$ cat src/rtl/pc_sequencer.sv
// pc_sequencer: registered program counter with branch/jump/call/return next-PC selection and a circular return-address stack.
module pc_sequencer #(
  parameter int WIDTH = 32,
  parameter logic [WIDTH-1:0] RESET_VECTOR = '0,
  parameter int INC = 4,
  parameter int OFFSET_W = 16,
  parameter int JIDX_W = 26,
  parameter int RAS_DEPTH = 4
) (
  input  logic                clk,
  input  logic                reset,
  input  logic                stall,
  input  logic [2:0]          sel,
  input  logic                branch_taken,
  input  logic [OFFSET_W-1:0] offset,
  input  logic [JIDX_W-1:0]   jidx,
  input  logic [WIDTH-1:0]    reg_target,
  output logic [WIDTH-1:0]    pc_out,
  output logic [WIDTH-1:0]    pc_plus_inc,
  output logic                ras_empty,
  output logic                ras_full,
  output logic                ras_underflow
);
  localparam int PW = $clog2(RAS_DEPTH);
  logic [WIDTH-1:0] ras [RAS_DEPTH];
  logic [PW-1:0] ptr;
  logic [PW:0] count;
  logic [WIDTH-1:0] p, br_off, jmp, top, nxt;
  logic push, pop, uf;
  assign p = pc_out + WIDTH'(INC);
  assign pc_plus_inc = p;
  assign br_off = {{(WIDTH-OFFSET_W){offset[OFFSET_W-1]}}, offset} << 2;
  assign jmp = {p[WIDTH-1:JIDX_W+2], jidx, 2'b00};
  // ptr addresses the next free slot, so the top of stack sits one below it
  assign top = ras[ptr - PW'(1)];
  assign ras_empty = count == '0;
  assign ras_full = count == (PW+1)'(RAS_DEPTH);
  always_comb begin
    push = !stall && sel == 3'd4;
    pop = !stall && sel == 3'd5 && !ras_empty;
    uf = sel == 3'd5 && ras_empty;
    nxt = sel == 3'd1 ? (branch_taken ? p + br_off : p) :
          (sel == 3'd2 || sel == 3'd4) ? jmp :
          sel == 3'd3 ? reg_target :
          sel == 3'd5 ? (uf ? reg_target : top) : p;
  end
  always_ff @(posedge clk) begin
    if (reset) begin
      pc_out <= RESET_VECTOR;
      ptr <= '0;
      count <= '0;
      ras_underflow <= 1'b0;
    end else if (stall) begin
      ras_underflow <= 1'b0;
    end else begin
      pc_out <= nxt;
      ras_underflow <= uf;
      if (push) begin
        ptr <= ptr + PW'(1);
        count <= ras_full ? count : count + (PW+1)'(1);
      end
      if (pop) begin
        ptr <= ptr - PW'(1);
        count <= count - (PW+1)'(1);
      end
    end
  end
  // stack storage carries no reset; the count alone decides validity
  always_ff @(posedge clk) begin
    if (!reset && push) ras[ptr] <= p;
  end
endmodule

$ cat config.mk
export PLATFORM = ihp-sg13g2
export DESIGN_NAME = pc_sequencer
export DESIGN_NICKNAME = d
export VERILOG_FILES = /design/src/rtl/pc_sequencer.sv
export SDC_FILE = /design/constraint.sdc
export NUM_CORES = 1
export LEC_CHECK = 0
export ABC_AREA = 0
export BUFFER_PORTS_ARGS = -buffer_cell sg13g2_buf_1
export CORE_ASPECT_RATIO = 0.5
export CORE_MARGIN = 20
export CORE_UTILIZATION = 44
export CTS_BUF_LIST = sg13g2_buf_8
export CTS_CLUSTER_DIAMETER = 120
export DETAILED_ROUTE_END_ITERATION = 12
export GPL_TIMING_DRIVEN = 0
export MAX_ROUTING_LAYER = Metal4
export PLACE_DENSITY = 0.68
export SLEW_MARGIN = 20
export SYNTH_ARGS = -nofsm -noshare
export SYNTH_HDL_FRONTEND = slang
export SYNTH_SLANG_ARGS = --single-unit
$ cat constraint.sdc
create_clock -name clk -period 2.3 [get_ports clk]
set_input_delay 0.69 -clock clk [delete_from_list [all_inputs] [get_ports clk]]
set_output_delay 0.69 -clock clk [all_outputs]
set_load 0.01 [all_outputs]
### After elaboration in Yosys (flattened, before gate mapping)

Memory sizes are Yosys's and may differ from the RTL's.
Cells that the tools add are included.

* bits in registers: 38
* RAM bits: 128
* input port bits: 81
* output and inout port bits: 67
* logic and storage cells: 46
* memories kept: 1

Memory list
* ras: words 4, bits a word 32, read ports 1, clocked after memory_dff 0, write ports 1, RTL line 25 `logic [WIDTH-1:0] ras [RAS_DEPTH];`

* add/subtract/negate cells: 6
* eq/ne operators: 7
* mux-type cells: 13
* bitwise logic cells: 1
* reductions and logical operators: 14

Operators with widths (number)
* $mux W32: 6
* $add A32 B3 Y32 const B: 1
* $add A32 B32 Y32: 1
* $eq A3 B3 Y1 const B: 3
* $mux W3: 3
* $eq A3 B2 Y1 const B: 2
* $logic_and A1 B1 Y1: 5
* $mux W2: 2
* $add A3 B1 Y3 const B: 1
* $eq A3 B1 Y1 const B: 1
* $logic_not A1 Y1: 3
* $logic_not A3 Y1: 1
* $reduce_and A3 Y1: 1
* $sub A3 B1 Y3 const B: 1
* $add A2 B1 Y2 const B: 1
* $mux W1: 2
* $ne A2 B1 Y1 const B: 1
* $reduce_and A2 Y1: 1
* $reduce_bool A2 Y1: 1
* $reduce_or A2 Y1: 1
* $sub A2 B1 Y2 const B: 1
* $logic_or A1 B1 Y1: 1
* $not A1 Y1: 1

### Longest topological paths before layout

Gate-level depths: netlist of run 1.

* depth in word-level cells: 7
* mapped depth: 16
* depth with buffers taken out: 12

### Least setup slack after synthesis of run 1

OpenSTA, ideal clock, no wires.

* path type: input -> register
* start: input port offset[4]
* end: register pc_out[14]
* library setup time: 0.124 ns
* arrival: 2.347 ns
* required time: 2.176 ns
* setup slack: -0.171 ns
* stages: 13
* path buffers: 3
* cells stage by stage: buf_1 a21oi_1 a221oi_1 nand4_1 o21ai_1 buf_1 and2_1 buf_1 nor3_1 nor4_1 xnor2_1 a221oi_1 or4_1

* longest elaborated chain between the ends: 3

RTL lines
* start, declared: RTL line 15 `input logic [OFFSET_W-1:0] offset,`
* $add A32 B32 Y32: RTL line 42 `nxt = sel == 3'd1 ? (branch_taken ? p + br_off : p) :`
* $mux W32 (2 in a row): RTL line 42
* end signal, assigned: RTL line 56 `pc_out <= nxt;`
* end, declared: RTL line 18 `output logic [WIDTH-1:0] pc_out,`

No other way between the ends.
A chain may end at the register's enable or synchronous reset.

### Worst setup path in the final report of run 1

* start: register pc_out[4]
* end: register pc_out[27]

* longest elaborated chain between the ends: 5
* elaborated cells on any way between the ends: 7
* those cells by class: add/sub: 2; mux: 5

RTL lines
* $add A32 B3 Y32 *: RTL line 30 `assign p = pc_out + WIDTH'(INC);`
* branches (longest 3 deep; another with $add A32 B32 Y32)
* $mux W32 *: RTL line 42

Every way passes the cells marked *.

==> results of run 1 <==
[report_power, final]
part	switching (mW)	total [mW]	internal (mW)
clock network	0.978	2.55	1.57
registers	0.0872	4.24	4.15
logic	0.764	1.29	0.528
total	1.83	8.08	6.25
[cells in the final DEF (no fill, tap or decap), drive strengths merged]
cell	n
xor2	15
a21o	17
and4	12
and3	8
or3	4
dfrbpq	166
or2	17
a221oi	32
and2	19
or4	5
tiehi	166
mux2	24
nor3	35
o21ai	171
nor2	112
nand2b	13
a21oi	83
buf	691
nand4	26
nor2b	17
nor4	31
nand2	182
nand3b	10
a22oi	39
inv	72
mux4	32
nand3	45
xnor2	43
[layer usage]
metal | global-route usage (%) | up-vias | routed length, µm
Metal1 | - | 6219 | -
Metal2 | 32.7 | 6563 | 31200
Metal3 | 21.8 | 1521 | 31700
Metal4 | 2.21 | 0 | 11000
Metal5 | - | - | 0
[critical path, cell delays in order, from the launching register on]
cell	delay, ns
dfrbpq_2	0.20
buf_16	0.08
buf_16	0.06
and4_2	0.17
and4_1	0.20
buf_8	0.10
buf_2	0.08
buf_8	0.07
buf_8	0.07
buf_8	0.07
buf_8	0.07
nand3_1	0.12
xor2_1	0.15
buf_2	0.14
inv_4	0.05
nand3_1	0.19
nor4_1	0.33
and4_1	0.26
or4_1	0.10
nand3_1	0.18
[sequential cells by signal (all words and copies together) (netlist names)]
register       cells
count              3
pc_out            32
ptr                2
ras              128
ras_underflow      1
[stage by stage]
step / power [mW] / utilization, %
after floorplan: 4.87 / -
after global placement: 5.18 / 50.4
after detailed placement: 5.23 / 51.9
after CTS: 7.91 / 61.4
after global routing: 8.27 / 62.6
final: 8.08 / 62.6
[final timing paths]
check / slack (ns) / startpoint / cells after the start / to
hold reg to reg: 0.28 / ras[3][19] / 2 / ras[3][19]
setup / recovery: -0.55 / pc_out[4] / 19 / pc_out[27]
hold / removal: 0.28 / ras[3][19] / 2 / ras[3][19]
setup reg to reg: -0.55 / pc_out[4] / 19 / pc_out[27]
[area by class of cell]
cell class / count / area, µm²
plain buffers: 123 / 1160
clock buffers: 49 / 1160
clock inverters: 7 / 38.1
fillers: 2243 / 16700
inverters: 65 / 435
multi-input cells: 992 / 10900
flip-flops and latches: 166 / 8140
tie cells: 166 / 1200
repair buffers: 519 / 4950
[what timing repair did]
action | CTS | global route
gates resized for setup | 226 | 92
setup endpoints to repair | 189 | 137
pin swaps | 58 | 76
cloned | 0 | 0
setup buffers | 269 | 93
[cell families after synthesis]
family          synth area share [%]
other cells                   0.0357
mux                             8.15
buf+inv                         7.90
simple gates                    22.9
flops                           40.0
xor+xnor                        4.15
compound gates                  16.8
==> summary.txt, run 1 <==
Global route
  – Maximum number of pins on one net before global-route repair: 17
  – Remaining global-route overflow: 0
  – Global routing usage summed across all routing layers: 19.1%
  – Global-route wire length before repair: 103 mm
  – Via count of the first global-routing pass: 13200
  – Antenna violations before repair: 0

STA
  – Maximum clock frequency: 350 MHz
  – Number of endpoints with negative hold slack in the final report: 0
  – Fin Setup TNS: -13.56 ns
  – Number of slew-limit violations in the final report: 0
  – # setup viols final: 44
  – Worst-case hold slack: 0.282 ns
  – Minimum setup slack in the final design: -0.554 ns
  – Min Tclk post-route: 2.85 ns
  – Crit share post-route: 124%
  – Normalized max-slew margin: 78.2%
  – Actual slew at the worst max-slew pin: 0.546 ns
  – Pins over their fanout limit: 1
  – Unrepaired setup endpoints after global routing: yes
  – Final Skew: 0.0130 ns

Floorplanning
  – Well tap count: 0
  – # rows: 39
  – DIE WIDTH: 344 µm
  – Core Region: 44700 µm²
  – Area of the die: 66000 µm²
  – Die Span Y: 192 µm
  – Initial cell density of the core: 45.4%
  – IO Count: 148

Outcome
  – Result of the run: complete, but fails checks
  – Violations in the final reports: fanout limit, setup timing

CTS
  – Sinks on the clock net: 166
  – Clock slew at the register clock pins of the worst setup and hold paths: 0.03 ns
  – H-tree lvl count: 5
  – CTS buffer count: 49
  – Clock latency of the later-clocked register in the worst-skew pair: 0.32 ns
  – Longest Clk Path Bufs: 3
  – Clk Tree Root Cell: buf_8
  – TritonCTS clock tree: built
  – Count of hold buffers inserted by post-cts repair: 0

Synthesis
  – Area leader, netlist: dfrbpq_1
  – Top FF cell, synth: dfrbpq_1
  – Cell area after synthesis: 20300 µm²
  – Library cells used by synthesis: 39
  – Synth cell count leaders: nand2_1 (181), o21ai_1 (171), dfrbpq_1 (166)
  – Area share of the largest cell type after synthesis: 40.0%
  – Post-synthesis average cell area: 15.0 µm²
  – Leading cell type by number of instances after synthesis: nand2_1
  – Proportion of synthesized chip area in sequential cells: 40.0%
  – Synthesis warning total: 1
  – Top cells by area in the synthesized netlist: dfrbpq_1 (40%), o21ai_1 (7.6%), nand2_1 (6.5%)
  – Number of register bits inferred by synthesis: 166
  – Number of instances in the synthesized netlist: 1358

Placement
  – Pre-CTS WS: -1.16 ns
  – Placed instance area: 23200 µm²
  – Buffers added on ports: 136
  – Number of placed cells counting well taps: 1751
  – GPL Wtd Cong: 0.664
  – Detail Placement HPWL: 50.4 mm

Finish
  – Area Growth Syn to Fin: 37.9%
  – Fraction of final layout cells with drive strength greater than 1: 14.8%
  – Number of cells in the finished layout apart from fillers: 2087
  – Cell area after layout: 28000 µm²
  – Ant diodes: 0
  – Final nets: 2163

Drt
  – Overall routed net length: 74.0 mm
  – Detail-routed via count per cell: 6.85
  – Routed wirelength normalized by instance count: 35.5 µm
  – TritonRoute pass-1 iters: 9
  – Via count: 14300
  – DRT antenna net count: 0
  – Detailed-route DRC error count: 0
  – Number of violations reported at the end of detailed-routing iteration 0: 1801

Power and ir drop
  – Static power due to leakage: 1240 nW
  – Maximum vdd drop: 7.22 mV
  – Power density relative to cell area: 289 nW/µm²

Worst setup path
  – Critical path capture point type: flip-flop
  – Largest driver fanout on the critical path: 4
  – Crit path kind: reg2reg
  – Sort of element at the start of the critical path: flip-flop
  – CP arrival: 3.00 ns
  – Required time worst endpoint: 2.44 ns

Flow run
  – Number of violations of the max-capacitance limit: 0

Worst hold path
  – Tightest Hold Check Type: reg2reg
Note: power is estimated with default switching activity, not from simulation.
==> inputs of run 2 (changes only) <==
Settings changed: BUFFER_PORTS_ARGS -buffer_cell sg13g2_buf_1 to unset, DONT_BUFFER_PORTS set to 1, PLACE_DENSITY 0.68 to 0.64.
==> summary.txt, run 2 (synthesis gave the netlist of run 1 again) <==
Outcome
  – Result of the run: complete, but fails checks
  – Violations in the final reports: fanout limit, setup timing

Global route
  – Maximum number of pins on one net before global-route repair: 17 (unchanged)
  – Remaining global-route overflow: 0 (unchanged)
  – Via count of the first global-routing pass: 11700 (-11%)
  – Antenna violations before repair: 0 (unchanged)
  – Global routing usage summed across all routing layers: 17.6% (-1.5 points)
  – Global-route wire length before repair: 93.9 mm (-9.0%)

Finish
  – Area Growth Syn to Fin: 28.5%
  – Ant diodes: 0 (unchanged)
  – Core occupancy in the finished layout: 58.4% (-4.3 points)
  – Fraction of final layout cells with drive strength greater than 1: 15.1% (+0.28 points)
  – Register bank with the most flops: ras
  – Most frequent cells in the layout: buf_1 (275), nand2_1 (174), o21ai_1 (171), tiehi (166), dfrbpq_1 (159)
  – Number of cells in the finished layout apart from fillers: 1850 (-11%)
  – Final nets: 1926 (-11%)
  – Largest registers: ras: 128 flops, pc_out: 32 flops, count: 3 flops
  – Commonest non-fill, non-tap cell in the layout: buf_1
  – Cell area after layout: 26100 µm² (-6.8%)
  – Layout fillers: 2406 (+7.3%)
  – Number of flip-flops under the largest register name: 128 (unchanged)

Floorplanning
  – Core Region: 44700 µm² (unchanged)
  – # rows: 39 (unchanged)
  – IO Count: 148 (unchanged)
  – Die Span Y: 192 µm (unchanged)
  – DIE WIDTH: 344 µm (unchanged)
  – Initial cell density of the core: 45.4% (unchanged)
  – Area of the die: 66000 µm² (unchanged)
  – Well tap count: 0 (unchanged)

CTS
  – Sinks on the clock net: 166 (unchanged)
  – Clock slew at the register clock pins of the worst setup and hold paths: 0.03 ns (about the same)
  – Longest Clk Path Bufs: 3 (unchanged)
  – Clock latency of the later-clocked register in the worst-skew pair: 0.31 ns (about the same)
  – Clk Tree Root Cell: buf_8
  – CTS buffer count: 49 (unchanged)
  – H-tree lvl count: 5 (unchanged)
  – TritonCTS clock tree: built

Drt
  – Routed wirelength normalized by instance count: 36.0 µm (+1.5%)
  – DRT antenna net count: 0 (unchanged)
  – Detail-routed via count per cell: 6.78 (-1.1%)
  – Via count: 12500 (-12%)
  – Detailed-route DRC error count: 0 (unchanged)
  – TritonRoute pass-1 iters: 5 (-4)
  – Overall routed net length: 66.6 mm (-10%)
  – Number of violations reported at the end of detailed-routing iteration 0: 1452 (-19%)

Worst setup path
  – Sort of element at the start of the critical path: flip-flop
  – Ordered cell list for the critical path: buf_16 -> buf_16 -> and4_1 -> and4_2 -> buf_8 -> and4_1 -> buf_2 -> buf_8 -> and4_1 -> xnor2_1 -> inv_2
  – Worst-case reg-to-reg path depth: 19 (unchanged)
  – Slowest cell delay on critical path: 0.23 ns (-0.10 ns)
  – Worst-path cell with the longest stage delay: dfrbpq_2
  – Most frequent cell on the critical path: and4_1
  – CP arrival: 2.01 ns (-0.99 ns)
  – Required time worst endpoint: 1.61 ns (-0.83 ns)
  – Crit path kind: reg2out
  – Critical path capture point type: output pin
  – Largest driver fanout on the critical path: 5 (+1)

Placement
  – GPL Wtd Cong: 0.638 (-3.9%)
  – Placed instance area: 22200 µm² (-4.3%)
  – Detail Placement HPWL: 50.3 mm (-0.12%)
  – Buffers added on ports: 0 (-100%)
  – Pre-CTS WS: -1.24 ns (-0.0825 ns)
  – Number of placed cells counting well taps: 1615 (-7.8%)

Power and ir drop
  – Static power due to leakage: 1330 nW (+7.0%)
  – Overall Power: 7.89 mW (-2.4%)
  – Reported net switching power: 1.70 mW (-7.3%)
  – Part of the power in the clock network: 31.8% (+0.3 points)
  – Maximum vdd drop: 4.15 mV (-43%)
  – Net switching fraction of the power: 21.5% (-1.1 points)
  – Combinational group share of total power: 14.2% (-1.8 points)
  – Internal cell power: 6.19 mW (-1.0%)
  – Power density relative to cell area: 302 nW/µm² (+4.7%)
  – Register share of total power: 54.0% (+1.5 points)

STA
  – Actual slew at the worst max-slew pin: 0.451 ns (-0.0951 ns)
  – Number of endpoints with negative hold slack in the final report: 0 (unchanged)
  – Crit share post-route: 118% (-6.5 points)
  – Worst-case hold slack: 0.284 ns (+0.00195 ns)
  – # setup viols final: 35 (-20%)
  – Minimum setup slack in the final design: -0.405 ns (+0.149 ns)
  – Maximum clock frequency: 370 MHz (+5.5%)
  – Number of slew-limit violations in the final report: 0 (unchanged)
  – Min Tclk post-route: 2.70 ns (-0.149 ns)
  – Fin Setup TNS: -9.11 ns (+4.45 ns)
  – Unrepaired setup endpoints after global routing: yes
  – Pins over their fanout limit: 1 (unchanged)
  – Final Skew: 0.0115 ns (-0.00152 ns)
  – Normalized max-slew margin: 82.0% (+3.8 points)

Flow run
  – Number of violations of the max-capacitance limit: 0 (unchanged)

Worst hold path
  – Worst hold path stage count: 2 (unchanged)
  – Tightest Hold Check Type: reg2reg
==> run 2: changes by cell type in the layout (fill, tap and decap cells not counted), moves of 3 or more <==
cell     before  now
buf_2        76   61
inv_4         2    6
buf_8        90   79
buf_1       482  275
a21oi_2       9    6
buf_4        32   27
a21oi_1      74   77
==> run 2: worst paths after layout <==
kind / slack [ns] / end / startpoint
max: -0.40 / pc_plus_inc[29] / pc_out[4]
min: 0.28 / ras[3][2] / ras[3][2]
max reg2reg: -0.38 / pc_out[21] / pc_out[4]
min reg2reg: 0.28 / ras[3][2] / ras[3][2]
==> run 2: timing repair <==
| action | 4_1_cts | 5_1_grt |
|---|---|---|
| pin swaps | 77 | 82 |
| hold buffers | 0 | 0 |
| gates resized for setup | 189 | 97 |
| setup buffers | 142 | 81 |
| setup endpoints to repair | 188 | 118 |
==> run 2: worst max-delay path, delay by kind of cell, from the launching register on <==
family	cells	cell delay (ns)
xor gates and xnor gates	1	0.16
buffers and inverters	6	0.56
and+or+nand+nor	4	0.76
DFF	1	0.23
==> run 2: layout make-up <==
type                            count  area (µm²)  share of cell area, %
Multi-Input combinational cell    992       10900                   41.8
Sequential cell                   166        8140                   31.2
Timing Repair Buffer              285        2970                   11.4
Buffer                            120        1230                   4.70
Tie cell                          166        1200                   4.62
Clock buffer                       49        1160                   4.43
Inverter                           65         454                   1.74
Clock inverter                      7        38.1                  0.146
==> run 2: metal layers <==
metal,vias up,routed length (µm),track usage [%]
Metal1,5757,-,-
Metal2,5878,30600,30.6
Metal3,903,29600,20.7
Metal4,0,6360,0.779
Metal5,-,0,-
==> run 2: power by group through the flow <==
stage | Combinational (mW) | Clock, mW | Sequential [mW]
CTS | 1.01 | 2.50 | 4.26
global route | 1.20 | 2.63 | 4.27
finish | 1.12 | 2.51 | 4.26
global placement | 0.831 | 0 | 4.28
detailed placement | 0.878 | 0 | 4.28
floorplan | 0.625 | 0 | 4.25
==> inputs of run 3 (changes only) <==
Settings changed: PLACE_DENSITY 0.64 to unset.
==> summary.txt, run 3 (synthesis gave the netlist of run 1 again) <==
Drt
  – Via count: 13100 (+4.3%)
  – TritonRoute pass-1 iters: 5 (unchanged)
  – Overall routed net length: 69.7 mm (+4.7%)
  – Detail-routed via count per cell: 6.89 (+1.7%)
  – Routed wirelength normalized by instance count: 36.7 µm (+2.1%)
  – Number of violations reported at the end of detailed-routing iteration 0: 1419 (-2.3%)
  – Detailed-route DRC error count: 0 (unchanged)
  – DRT antenna net count: 0 (unchanged)

Worst hold path
  – Hold EP: ras[3][21]
  – Worst hold path stage count: 2 (unchanged)
  – Start point of the worst hold path: ras[3][21]
  – Tightest Hold Check Type: reg2reg

Worst setup path
  – Capturing point of the worst reg2reg path: pc_out[20]
  – Slowest cell delay on critical path: 0.23 ns (about the same)
  – Ordered cell list for the critical path: buf_16 -> buf_16 -> and4_1 -> and4_2 -> buf_8 -> and4_2 -> and3_2 -> buf_2 -> nand3_1 -> xor2_1 -> inv_2
  – CP arrival: 2.04 ns (+0.03 ns)
  – Launch instance of the worst register-to-register path: pc_out[4]
  – Required time worst endpoint: 1.61 ns (about the same)
  – Largest driver fanout on the critical path: 5 (unchanged)
  – Setup slack of the worst register-to-register path: -0.36 ns (+0.02 ns)
  – Worst-path cell with the longest stage delay: dfrbpq_2
  – Kind of cell adding the most delay to the critical path: simple AND/OR/NAND/NOR gates
  – CP bufs+invs: 5 (-1)
  – Crit path kind: reg2out
  – Sort of element at the start of the critical path: flip-flop
  – Worst-case reg-to-reg path depth: 20 (+1)
  – Critical path capture point type: output pin

Finish
  – Number of flip-flops under the largest register name: 128 (unchanged)
  – Register bank with the most flops: ras
  – Commonest non-fill, non-tap cell in the layout: buf_1
  – Fraction of final layout cells with drive strength greater than 1: 15.6% (+0.47 points)
  – Cell area after layout: 26500 µm² (+1.5%)
  – Area Growth Syn to Fin: 30.4%
  – Core occupancy in the finished layout: 59.2% (+0.86 points)
  – Largest registers: ras: 128 flops, pc_out: 32 flops, count: 3 flops
  – Ant diodes: 0 (unchanged)
  – Number of cells in the finished layout apart from fillers: 1897 (+2.5%)
  – Most frequent cells in the layout: buf_1 (319), nand2_1 (171), o21ai_1 (171), tiehi (166), dfrbpq_1 (158)
  – Final nets: 1973 (+2.4%)

Floorplanning
  – Core Region: 44700 µm² (unchanged)
  – DIE WIDTH: 344 µm (unchanged)
  – Area of the die: 66000 µm² (unchanged)
  – IO Count: 148 (unchanged)
  – Well tap count: 0 (unchanged)
  – Die Span Y: 192 µm (unchanged)
  – Initial cell density of the core: 45.4% (unchanged)
  – # rows: 39 (unchanged)

STA
  – Actual slew at the worst max-slew pin: 0.445 ns (-0.00611 ns)
  – Minimum setup slack in the final design: -0.428 ns (-0.0235 ns)
  – # setup viols final: 35 (unchanged)
  – Normalized max-slew margin: 82.3% (+0.24 points)
  – Crit share post-route: 119% (+1.0 points)
  – Number of endpoints with negative hold slack in the final report: 0 (unchanged)
  – Final Skew: 0.0121 ns (+0.000547 ns)
  – Unrepaired setup endpoints after global routing: yes
  – Maximum clock frequency: 367 MHz (-0.86%)
  – Number of slew-limit violations in the final report: 0 (unchanged)
  – Min Tclk post-route: 2.73 ns (+0.0235 ns)
  – Pins over their fanout limit: 1 (unchanged)

CTS
  – TritonCTS clock tree: built
  – H-tree lvl count: 5 (unchanged)
  – Sinks on the clock net: 166 (unchanged)
  – CTS buffer count: 49 (unchanged)
  – Clock slew at the register clock pins of the worst setup and hold paths: 0.03 ns (about the same)
  – Clock latency of the later-clocked register in the worst-skew pair: 0.32 ns (about the same)
  – Clk Tree Root Cell: buf_8
  – Longest Clk Path Bufs: 3 (unchanged)

Global route
  – Global routing usage summed across all routing layers: 18.2% (+0.62 points)
  – Remaining global-route overflow: 0 (unchanged)
  – Antenna violations before repair: 0 (unchanged)
  – Maximum number of pins on one net before global-route repair: 17 (unchanged)
  – Via count of the first global-routing pass: 12100 (+3.5%)
  – Global-route wire length before repair: 97.2 mm (+3.4%)

Power and ir drop
  – Maximum vdd drop: 8.38 mV (+100%)
  – Power density relative to cell area: 300 nW/µm² (-0.59%)
  – Static power due to leakage: 1320 nW (-1.1%)

Outcome
  – Result of the run: complete, but fails checks
  – Violations in the final reports: fanout limit, setup timing

Flow run
  – Number of violations of the max-capacitance limit: 0 (unchanged)

Placement
  – Detail Placement HPWL: 50.4 mm (+0.11%)
  – GPL Wtd Cong: 0.645 (+1.0%)
  – Number of placed cells counting well taps: 1615 (unchanged)
  – Pre-CTS WS: -1.19 ns (+0.0522 ns)
  – Buffers added on ports: 0 (unchanged)
  – Placed instance area: 22200 µm² (unchanged)
[run 3: cell count changes in the layout (fill, tap and decap cells not counted), moves of 3 or more]
| cell | previous run | this run |
|---|---|---|
| nor3_1 | 26 | 21 |
| buf_1 | 275 | 319 |
| nand2_2 | 8 | 11 |
| buf_4 | 27 | 32 |
| nor3_2 | 9 | 14 |
| nand2_1 | 174 | 171 |
[run 3: worst reg2reg max path, stage by stage (launching register included)]
cell      delay, ns
dfrbpq_2       0.23
buf_16         0.10
buf_16         0.06
and4_1         0.19
and4_2         0.23
buf_8          0.10
buf_1          0.09
buf_8          0.09
buf_8          0.07
nand2_2        0.05
xor2_1         0.19
buf_1          0.14
buf_2          0.11
buf_4          0.14
nand3_1        0.17
nor3_2         0.10
nand3_1        0.14
buf_1          0.12
a21oi_2        0.08
nor4_2         0.05
nor3_1         0.10
[run 3: cell type report]
type | instances | area (µm²)
plain buffers | 122 | 1240
clock buffers | 49 | 1160
clock inverters | 7 | 38.1
fillers | 2347 | 18200
inverters | 65 | 446
multi-input cells | 992 | 11000
flip-flops and latches | 166 | 8150
tie cells | 166 | 1200
repair buffers | 330 | 3260
[run 3: timing repair]
| item | 4_1_cts | 5_1_grt |
|---|---|---|
| hold buffers | 0 | 0 |
| setup buffers | 200 | 93 |
| setup endpoints to repair | 189 | 142 |
| resized for setup | 200 | 99 |
| pin swaps | 69 | 85 |
[run 3: power breakdown]
| part | total [mW] | internal (mW) | switching (mW) |
|---|---|---|---|
| registers | 4.26 | 4.15 | 0.103 |
| clock network | 2.53 | 1.57 | 0.962 |
| logic | 1.16 | 0.476 | 0.687 |
| total | 7.95 | 6.20 | 1.75 |
[run 3: through the flow]
stage / total power, mW / TNS [ns] / hold WS (ns)
2_1_floorplan: 4.87 / -0.0251 / 0.262
3_3_place_gp: 5.11 / -66.39 / 0.271
3_5_place_dp: 5.16 / -111.05 / 0.275
4_1_cts: 7.81 / -8.13 / 0.283
5_1_grt: 8.16 / -12.62 / 0.296
6_report: 7.95 / -9.30 / 0.284
[run 3: layer usage]
metal | vias to the layer above | routed length [µm] | track usage (%)
Metal5 | - | 0 | -
Metal1 | 5863 | - | -
Metal4 | 0 | 8480 | 2.09
Metal2 | 6074 | 30900 | 31.1
Metal3 | 1138 | 30300 | 20.8
[run 3: worst max-delay path by stage]
stage,end,slack [ns],cells after the start,from
floorplan,pc_out[22],-0.01,13,offset[5]
global placement,pc_out[4],-0.90,11,sel[2]
detailed placement,pc_out[4],-1.19,14,sel[2]
CTS,pc_plus_inc[29],-0.40,12,pc_out[2]
global route,pc_plus_inc[30],-0.46,11,pc_out[4]
finish,pc_plus_inc[30],-0.43,11,pc_out[4]
